File: src/rtl/bios_loader_pkg.sv
// Shared types and defaults for the BIOS download loader.
package bios_loader_pkg;

  typedef enum logic [1:0] {
    IDLE,
    READY,
    XFER,
    DONE
  } drain_state_e;

  localparam int          BLK_WORDS_DEF = 64;
  localparam logic [15:0] FILL_WORD_DEF = 16'hFFFF;

endpackage

File: src/rtl/bios_pingpong_buf.sv
// Two-bank word buffer with per-bank full flag / fill count and a registered read
// port that substitutes FILL_WORD past the end of a partially filled bank.
module bios_pingpong_buf #(
  parameter int          BLK_WORDS = 64,
  parameter logic [15:0] FILL_WORD = 16'hFFFF,
  localparam int         IW        = $clog2(BLK_WORDS),
  localparam int         CW        = IW + 1
) (
  input  logic          clk_i,
  input  logic          rst_i,
  input  logic          clear_i,
  input  logic          we_i,
  input  logic          wbank_i,
  input  logic [IW-1:0] widx_i,
  input  logic [15:0]   wdata_i,
  input  logic          commit_i,
  input  logic          cbank_i,
  input  logic [CW-1:0] ccount_i,
  input  logic          free_i,
  input  logic          fbank_i,
  input  logic          re_i,
  input  logic          rbank_i,
  input  logic [IW-1:0] ridx_i,
  output logic [15:0]   rdata_o,
  output logic [1:0]    full_o
);

  logic [15:0]         mem [2*BLK_WORDS];
  logic [1:0][CW-1:0]  cnt_q;
  logic [1:0]          full_q;
  logic [15:0]         rdata_q;

  always_ff @(posedge clk_i) begin
    if (we_i) mem[{wbank_i, widx_i}] <= wdata_i;
  end

  // Commit is applied after free so a bank freed and refilled in one cycle ends full.
  always_ff @(posedge clk_i) begin
    if (rst_i) begin
      full_q  <= '0;
      cnt_q   <= '0;
      rdata_q <= '0;
    end else begin
      if (clear_i) begin
        full_q <= '0;
        cnt_q  <= '0;
      end
      if (free_i) full_q[fbank_i] <= 1'b0;
      if (commit_i) begin
        full_q[cbank_i] <= 1'b1;
        cnt_q[cbank_i]  <= ccount_i;
      end
      if (re_i)
        rdata_q <= ({1'b0, ridx_i} < cnt_q[rbank_i]) ? mem[{rbank_i, ridx_i}] : FILL_WORD;
    end
  end

  assign rdata_o = rdata_q;
  assign full_o  = full_q;

endmodule

File: src/rtl/bios_loader.sv
// Packs the data_io byte stream into 16-bit words, buffers them in ping-pong banks
// and hands each bank to the BIOS port. Optional checksum: BIOS_LOADER_CHECKSUM_EN.
module bios_loader
  import bios_loader_pkg::*;
#(
  parameter int          BLK_WORDS  = BLK_WORDS_DEF,
  parameter int          ADDR_W     = 13,
  parameter logic [7:0]  BIOS_INDEX = 8'h00,
  parameter logic [15:0] FILL_WORD  = FILL_WORD_DEF
) (
  input  logic              clk_sys,
  input  logic              reset,
  input  logic              ioctl_download,
  input  logic [7:0]        ioctl_index,
  input  logic              ioctl_wr,
  input  logic [24:0]       ioctl_addr,
  input  logic [7:0]        ioctl_dout,
  input  logic              bios_req,
  output logic              bios_wr,
  output logic [ADDR_W-1:0] bios_addr,
  output logic [15:0]       bios_din,
  output logic              bios_loaded,
  output logic              overrun,
  output logic [15:0]       checksum
);

  localparam int IW = $clog2(BLK_WORDS);
  localparam int CW = IW + 1;

  drain_state_e      state_q;
  logic              active_q, end_seen_q, loaded_q, overrun_q, bios_wr_q;
  logic              fill_bank_q, drain_bank_q, lo_vld_q;
  logic [7:0]        lo_q;
  logic [IW-1:0]     wp_q, rp_q;
  logic [ADDR_W-1:0] bios_addr_q;

  logic          active, start, stop, free_now, hi_wr, lo_wr, busy, word_ev;
  logic          word_we, word_drop, commit, fb;
  logic [IW-1:0] wp_b;
  logic [CW-1:0] cnt;
  logic [15:0]   word_d;
  logic [1:0]    full;
  logic          unused_addr;

  assign unused_addr = ^ioctl_addr[24:1];

  assign active   = ioctl_download && (ioctl_index == BIOS_INDEX);
  assign start    = active && !active_q;
  assign stop     = !active && active_q;
  assign free_now = (state_q == DONE);

  // A strobe on the first active cycle targets the freshly cleared bank 0.
  always_comb begin
    fb        = start ? 1'b0 : fill_bank_q;
    wp_b      = start ? '0 : wp_q;
    hi_wr     = active && ioctl_wr && ioctl_addr[0];
    lo_wr     = active && ioctl_wr && !ioctl_addr[0];
    busy      = !start && full[fb] && !(free_now && (drain_bank_q == fb));
    word_ev   = hi_wr || (stop && lo_vld_q);
    word_d    = hi_wr ? {ioctl_dout, lo_q} : {8'h00, lo_q};
    word_we   = word_ev && !busy;
    word_drop = word_ev && busy;
    cnt       = {1'b0, wp_b} + CW'(word_we);
    commit    = (word_we && (wp_b == IW'(BLK_WORDS - 1))) || (stop && (cnt != '0));
  end

  bios_pingpong_buf #(
    .BLK_WORDS(BLK_WORDS),
    .FILL_WORD(FILL_WORD)
  ) u_buf (
    .clk_i   (clk_sys),
    .rst_i   (reset),
    .clear_i (start),
    .we_i    (word_we),
    .wbank_i (fb),
    .widx_i  (wp_b),
    .wdata_i (word_d),
    .commit_i(commit),
    .cbank_i (fb),
    .ccount_i(cnt),
    .free_i  (free_now),
    .fbank_i (drain_bank_q),
    .re_i    ((state_q == XFER) && bios_req),
    .rbank_i (drain_bank_q),
    .ridx_i  (rp_q),
    .rdata_o (bios_din),
    .full_o  (full)
  );

  always_ff @(posedge clk_sys) begin
    if (reset) begin
      state_q      <= IDLE;
      active_q     <= 1'b0;
      end_seen_q   <= 1'b0;
      loaded_q     <= 1'b0;
      overrun_q    <= 1'b0;
      bios_wr_q    <= 1'b0;
      fill_bank_q  <= 1'b0;
      drain_bank_q <= 1'b0;
      lo_vld_q     <= 1'b0;
      lo_q         <= '0;
      wp_q         <= '0;
      rp_q         <= '0;
      bios_addr_q  <= '0;
    end else begin
      active_q <= active;
      if (start) begin
        state_q      <= IDLE;
        end_seen_q   <= 1'b0;
        loaded_q     <= 1'b0;
        overrun_q    <= 1'b0;
        bios_wr_q    <= 1'b0;
        fill_bank_q  <= 1'b0;
        drain_bank_q <= 1'b0;
        lo_vld_q     <= 1'b0;
        wp_q         <= '0;
        bios_addr_q  <= '0;
      end
      if (lo_wr) begin
        lo_q     <= ioctl_dout;
        lo_vld_q <= 1'b1;
      end
      if (hi_wr || stop) lo_vld_q <= 1'b0;
      if (word_drop) overrun_q <= 1'b1;
      if (word_we) wp_q <= wp_b + IW'(1);
      if (commit) begin
        wp_q        <= '0;
        fill_bank_q <= ~fb;
      end
      if (stop) end_seen_q <= 1'b1;
      if (!start && end_seen_q && (full == 2'b00) && (state_q == IDLE)) loaded_q <= 1'b1;
      if (!start) begin
        unique case (state_q)
          IDLE: if (full[drain_bank_q]) begin
            state_q   <= READY;
            bios_wr_q <= 1'b1;
            rp_q      <= '0;
          end
          READY: if (bios_req) state_q <= XFER;
          XFER: begin
            if (bios_req) begin
              bios_addr_q <= bios_addr_q + ADDR_W'(1);
              rp_q        <= rp_q + IW'(1);
            end else begin
              state_q <= DONE;
            end
          end
          DONE: begin
            bios_wr_q    <= 1'b0;
            drain_bank_q <= ~drain_bank_q;
            state_q      <= IDLE;
          end
          default: state_q <= IDLE;
        endcase
      end
    end
  end

`ifdef BIOS_LOADER_CHECKSUM_EN
  logic [15:0] csum_q;
  always_ff @(posedge clk_sys) begin
    if (reset) csum_q <= '0;
    else if (start || word_we) csum_q <= (start ? 16'h0 : csum_q) + (word_we ? word_d : 16'h0);
  end
  assign checksum = csum_q;
`else
  assign checksum = 16'h0;
`endif

  assign bios_wr     = bios_wr_q;
  assign bios_addr   = bios_addr_q;
  assign bios_loaded = loaded_q;
  assign overrun     = overrun_q;

endmodule

File: config.mk
export PLATFORM = ihp-sg13g2
export DESIGN_NAME = bios_loader
export DESIGN_NICKNAME = d
export VERILOG_FILES = /design/src/rtl/bios_loader_pkg.sv /design/src/rtl/bios_pingpong_buf.sv /design/src/rtl/bios_loader.sv
export SDC_FILE = /design/constraint.sdc
export NUM_CORES = 2
export LEC_CHECK = 0
export BUFFER_PORTS_ARGS = -buffer_cell sg13g2_buf_4
export CORE_MARGIN = 20
export CORE_UTILIZATION = 65
export DETAILED_ROUTE_END_ITERATION = 8
export GPL_TIMING_DRIVEN = 1
export PLACE_DENSITY = 0.91
export SLEW_MARGIN = 5
export SYNTH_ARGS = -nofsm -noshare
export SYNTH_HDL_FRONTEND = slang
export SYNTH_SLANG_ARGS = --single-unit
File: constraint.sdc
create_clock -name clk_sys -period 4.4 [get_ports clk_sys]
set_clock_uncertainty 0.1 [all_clocks]
set_input_delay 0.44 -clock clk_sys [delete_from_list [all_inputs] [get_ports clk_sys]]
set_output_delay 0.44 -clock clk_sys [all_outputs]
set_load 0.005 [all_outputs]
* Yosys cells after proc, flatten, opt, wreduce, memory -nomap -nowiden *
Memory sizes are Yosys's and may differ from the RTL's.
Index checks and enable logic that the tools add are counted.

cells by class
  $add $sub $neg = 4
  magnitude comparators = 5
  eq/ne operators = 7
  multiplexer cells = 54
  bitwise operators = 6
  reductions and logical operators = 41

operators by type and width
  kind                                                                           count
  13-bit two-way mux                                                             4
  14-bit two-way mux                                                             3
  16-bit two-way mux                                                             2
  6-bit two-way mux                                                              4
  1-bit two-way mux                                                              21
  7-bit two-way mux                                                              3
  1-bit logical AND                                                              20
  2-bit two-way mux                                                              10
  14-bit bitwise mux                                                             1
  13-bit by 1-bit adder with 13-bit output (second input constant)               1
  6-bit by 1-bit adder with 6-bit output (second input constant)                 2
  6-bit one-hot mux with 2 select lines                                          1
  2-bit nonzero test                                                             5
  8-bit logical NOT                                                              1
  2-bit one-hot mux with 4 select lines                                          1
  6-bit by 1-bit adder with 7-bit output                                         1
  7-bit demux with 1-bit select                                                  1
  6-bit by 7-bit less-than comparator with 1-bit output                          1
  7-bit nonzero test                                                             1
  6-bit equality test (second input constant)                                    1
  1-bit logical NOT                                                              6
  2-bit equality test (second input constant)                                    2
  2-bit logical NOT                                                              2
  1-bit by 2-bit less-than comparator with 1-bit output (second input constant)  2
  other kinds (14)                                                               21

storage, ports and cells
  register bits after elaboration = 75
  RAM bits = 2048
  output and inout bits = 48
  memories kept = 1

memory list
  memory     words  bits a word  rd ports  clocked after memory_dff  write ports  RTL line                 source
  u_buf.mem  128    16           1         0                         1            bios_pingpong_buf.sv:28  logic [15:0] mem [2*BLK_WORDS];

* Depth between registers and ports, before layout *
  depth in word-level cells = 15
  depth in mapped cells = 15
  depth with buffers taken out = 7

* Cells and area by module *
Synthesis repeated with hierarchy kept, for this count alone.

second synthesis, totals
  cells, all modules = 6587
  area, all modules = 182590.6 µm²

modules (own cells, without submodules)
  module             instances  cells each  area each (µm²)  seq. area each (µm²)
  bios_pingpong_buf  1          6292        178096.5         101896.7
  bios_loader        1          295         4494.1           2106.5

* Worst setup path after synthesis *
No wires, ideal clock.

  path kind = input to register
  start point = input port ioctl_index[6]
  end point = memory u_buf.mem[78][0]
  setup time = 0.118 ns
  data arrival time = 1.730 ns
  required time = 4.182 ns
  slack = 2.453 ns
  stages = 13
  path buffers = 7
  cells stage by stage = nor4_2 -> nand4_1 -> buf_4 -> nor3_2 -> buf_8 -> a22oi_1 -> buf_8 -> buf_16 -> buf_16 -> nand3b_1 -> buf_4 -> buf_16 -> mux2_1

on the way
  longest elaborated chain between the ends = 12
  elaborated cells between the ends (all ways) = 23
  those cells by class = eq/ne (1); mux (6); reduce/logical (16)

RTL lines
  element                                                                         RTL line                 source
  from (decl)                                                                     bios_loader.sv:14        input logic [7:0] ioctl_index,
  8-bit logical NOT *                                                             bios_loader.sv:47        assign active = ioctl_download && (ioctl_index == BIOS_INDEX);
  1-bit logical AND *                                                             bios_loader.sv:47
  1-bit logical AND                                                               bios_loader.sv:48        assign start = active && !active_q;
  1-bit two-way mux                                                               n/a
  1-bit two-way mux (implied by the code) or 1-bit equality test (tied branches)  bios_loader.sv:58        busy = !start && full[fb] && !(free_now && (drain_bank_q == fb));
  1-bit two-way mux (implied by the code) or 1-bit logical AND (tied branches)    bios_loader.sv:58
  1-bit logical AND or 1-bit logical NOT (tied branches)                          bios_loader.sv:58
  1-bit logical AND                                                               bios_loader.sv:58
  1-bit logical NOT                                                               bios_loader.sv:61        word_we = word_ev && !busy;
  1-bit logical AND                                                               bios_loader.sv:61
  1-bit two-way mux                                                               bios_pingpong_buf.sv:34  if (we_i) mem[{wbank_i, widx_i}] <= wdata_i;
  1-bit two-way mux (implied by the code)                                         bios_pingpong_buf.sv:34
  to (decl)                                                                       bios_pingpong_buf.sv:28

Mark *: on every way between the ends. The rest lies on a longest branch, timed or not. The select of a mux whose other input is x is not followed.

* Worst setup path after layout *
  start point = input port ioctl_download
  end point = memory u_buf.mem[123][6]

on the way
  longest elaborated chain between the ends = 11
  elaborated cells between the ends (all ways) = 22
  those cells by class = eq/ne (1); mux (6); reduce/logical (15)

RTL lines
  element                                                                         RTL line                 source
  from (decl)                                                                     bios_loader.sv:13        input logic ioctl_download,
  1-bit logical AND *                                                             bios_loader.sv:47
  1-bit logical AND                                                               bios_loader.sv:48
  1-bit two-way mux                                                               n/a
  1-bit two-way mux (implied by the code) or 1-bit equality test (tied branches)  bios_loader.sv:58
  1-bit two-way mux (implied by the code) or 1-bit logical AND (tied branches)    bios_loader.sv:58
  1-bit logical AND or 1-bit logical NOT (tied branches)                          bios_loader.sv:58
  1-bit logical AND                                                               bios_loader.sv:58
  1-bit logical NOT                                                               bios_loader.sv:61
  1-bit logical AND                                                               bios_loader.sv:61
  1-bit two-way mux                                                               bios_pingpong_buf.sv:34
  1-bit two-way mux (implied by the code)                                         bios_pingpong_buf.sv:34

Marked as above.

==> results by group <==
Run status
  • Status: complete, but fails checks
  • Failing checks: fanout limit

Clock network
  • Cts hold-fix bufs: 12
  • Clock Sinks: 2123
  • Num CTS Buffers: 347
  • CTS tree: done
  • Clock root buffer: buf_16
  • Resized cells post-CTS: 0
  • CTS H-tree depth: 6
  • Max clock buf depth: 4
  • Clock transition at the registers of the reported paths: 20 ps
  • Clock latency on the worst-skew pair: 470 ps
  • Post-CTS Setup Bufs: 0

Drt
  • Post-Route WL: 504200 um
  • Vias: 81220
  • Post-DR vias/cell: 7.741
  • First DRT Iteration DRCs: 9301
  • Drt wl/cell: 48.05 um
  • Drt first pass iters: 5
  • DRC: 0
  • Post-route ant nets: 0

Critical path
  • Path depth of the worst reg2reg path: 10
  • CP top delay family: simple AND/OR/NAND/NOR gates
  • Peak fanout along the critical path: 8
  • Buf+Inv Stages, Crit Path: 6
  • Worst setup SP type: input pin
  • RR Endpoint: u_buf.rdata_o[8]
  • Crit path cell chain: dlygate4sd3_1, buf_4, nor2b_1, nand4_1, nor2_1, buf_1, nor3_1, buf_1, nand3b_1, buf_1, buf_1, mux2_1
  • RR Startpoint: rp_q[0]
  • Reg2Reg Setup Slack: 730 ps
  • Critical path endpoint category: flop
  • Setup crit end: u_buf.mem[123][6]
  • Worst path depth: 12
  • WP data required: 4640 ps
  • Max incr delay on CP: 1070 ps
  • WS Path Type: in2reg
  • Critical Path AT: 4240 ps
  • Slowest stage cell, crit path: nor3_1
  • CP most frequent cell: buf_1
  • Setup crit start: ioctl_download

Finish
  • Area growth, synth to finish: 14.40%
  • Final std cells w/o fill: 10490
  • Commonest cells after routing, fill and taps aside: 2123 x dfrbpq_1, 2123 x tiehi, 1153 x o21ai_1, 1151 x nand2_1, 1065 x mux2_1
  • # nets final: 10510
  • Layout cell share with drive strength beyond 1: 4.861%

Power and ir drop
  • LEAKAGE: 6299 nW
  • Total power: 0.04543 W
  • PwrDens: 214.0 nW/um^2
  • Peak supply drop: 0.007136 V

Floorplan
  • I/O pin count: 94
  • Tapcells: 0
  • Die height: 574.3 um
  • FP Rows: 140
  • Die area: 329800 sq um
  • Starting Density: 65.68%
  • Die X-Extent: 574.3 um
  • Core area: 282500 sq um

STA
  • Max-fanout violation count: 2
  • Setup TNS: 0 ps
  • # setup viols final: 0
  • Slew HR: 44.33%
  • Final Hold Viols: 0
  • Fmax: 249.9 MHz
  • Post-layout minimum cycle time: 4002 ps
  • RSZ-0062 raised after global routing: no
  • Period Utilization, post-route: 90.96%
  • Max Slew Vio Count: 0
  • Slew @ Worst Pin: 1396 ps

Yosys
  • Post-Syn Instances: 7765
  • #FFs+latches synth: 2123
  • Yosys warns: 1
  • Avg Cell Area, Syn: 23.89 sq um
  • Synth cell types: 38
  • Seq/Total Area, Yosys: 56.06%
  • Cell area after synthesis: 185500 sq um

Worst hold path
  • Hold crit path type: reg2reg
  • Hold Path Stages: 2

Global route
  • Number of global-route vias before repair: 77430
  • First-pass GRT wire length: 711000 um
  • Initial antenna violation count: 1
  • Grt total ovfl: 0
  • Largest net degree at the start of global routing: 17
  • Gr usage total: 18.99%

Place
  • DP Wirelength: 313600 um
  • Placer congestion estimate: 0.5704
  • Post-Place Cells: 10100
  • IO buf count: 53

Job
  • Max-cap violations: 0
-- per-layer routing --
layer / vias to the layer above / routed length [um] / track usage (%)
Metal5: - / 8037 / 0.7605
Metal4: 519 / 83110 / 6.499
Metal1: 33170 / - / -
Metal3: 8118 / 191200 / 25.88
Metal2: 39420 / 221900 / 45.19
-- worst min path at each step --
stage / to / from
finish: u_buf.mem[94][10] / u_buf.mem[94][10]
global route: active_q / ioctl_index[6]
CTS: active_q / ioctl_index[6]
detailed placement: u_buf.mem[34][14] / u_buf.mem[34][14]
global placement: u_buf.mem[6][11] / u_buf.mem[6][11]
floorplan: u_buf.mem[44][9] / u_buf.mem[44][9]
-- Yosys cell counts (all sizes together) --
cell type  number  area (sq um)
a22oi          98          1063
nand3b        115          1461
tiehi           1         7.258
o21ai        1153         10460
and4            3         43.55
or4             1         14.52
tielo           1         7.258
mux2         1065         19320
mux4          538         20500
dfrbpq       2123        104000
nand3          42         381.0
nor4           20         261.3
nand2b         68         616.9
or2             8         72.58
a221oi         26         377.4
nor2b          21         190.5
xnor2           8         116.1
and2           24         217.7
and3            2         25.40
nand4          12         130.6
nor3           61         575.2
a21o            8         101.6
a21oi         100         907.2
nor2          129         947.1
buf           949         15030
nand2        1151          8353
or3             9         114.3
inv            21         119.8
xor2            8         116.1
-- sequential cells by signal (all words and copies together), names as in the netlist, 2 cells and up --
signal	cells
u_buf.cnt_q	14
state_q	2
u_buf.full_o	2
rp_q	6
wp_q	6
u_buf.rdata_o	16
u_buf.mem	2048
lo_q	8
bios_addr	13
-- metrics by stage --
| step | setup WS, ps | hold slack (ps) | util, % | area (sq um) |
|---|---|---|---|---|
| after detailed placement | 771.1 | 175.4 | 69.00 | 194900 |
| after global routing | 647.8 | 37.17 | 75.14 | 212300 |
| final | 397.7 | 183.2 | 75.15 | 212300 |
| after CTS | 733.7 | 14.06 | 75.14 | 212200 |
| after global placement | 766.4 | 170.4 | 69.00 | 194900 |
| after floorplan | 2453 | 160.1 | - | 201000 |
-- area by class of cell --
type                       count  area [sq um]
sequential                  2123        104000
inverter                      21         119.8
clock buffer                 378         17120
fill                        8755         70210
timing repair buffer        1160          9103
tie                         2139         15520
antenna                        1         5.443
clock inverter                 1         7.258
multi-input combinational   4670         66370
-- report_power, final --
group          total, W  internal [W]  switching, W
sequential       0.0261        0.0261   0.000000111
clock            0.0190        0.0125       0.00647
combinational  0.000330     0.0000177      0.000311
-- tightest hold or removal path, cell delays in order (launching register included) --
cell      delay, ps
dfrbpq_1        170
nand2_1          30
o21ai_1          40
-- cells by family (layout without fill, tap and decap cells) --
group	Yosys count	after routing	share of synthesized area (%)
flip-flops	2123	2123	56.06
AND/OR/NAND/NOR	1666	1666	7.225
multiplexers	1603	1603	21.46
AO/OA/AOI/OAI	1385	1385	6.958
buffers and inverters	970	1560	8.164
XOR/XNOR	16	16	0.1252
other	2	2140	0.007824
Note: power is estimated with default switching activity, not from simulation.
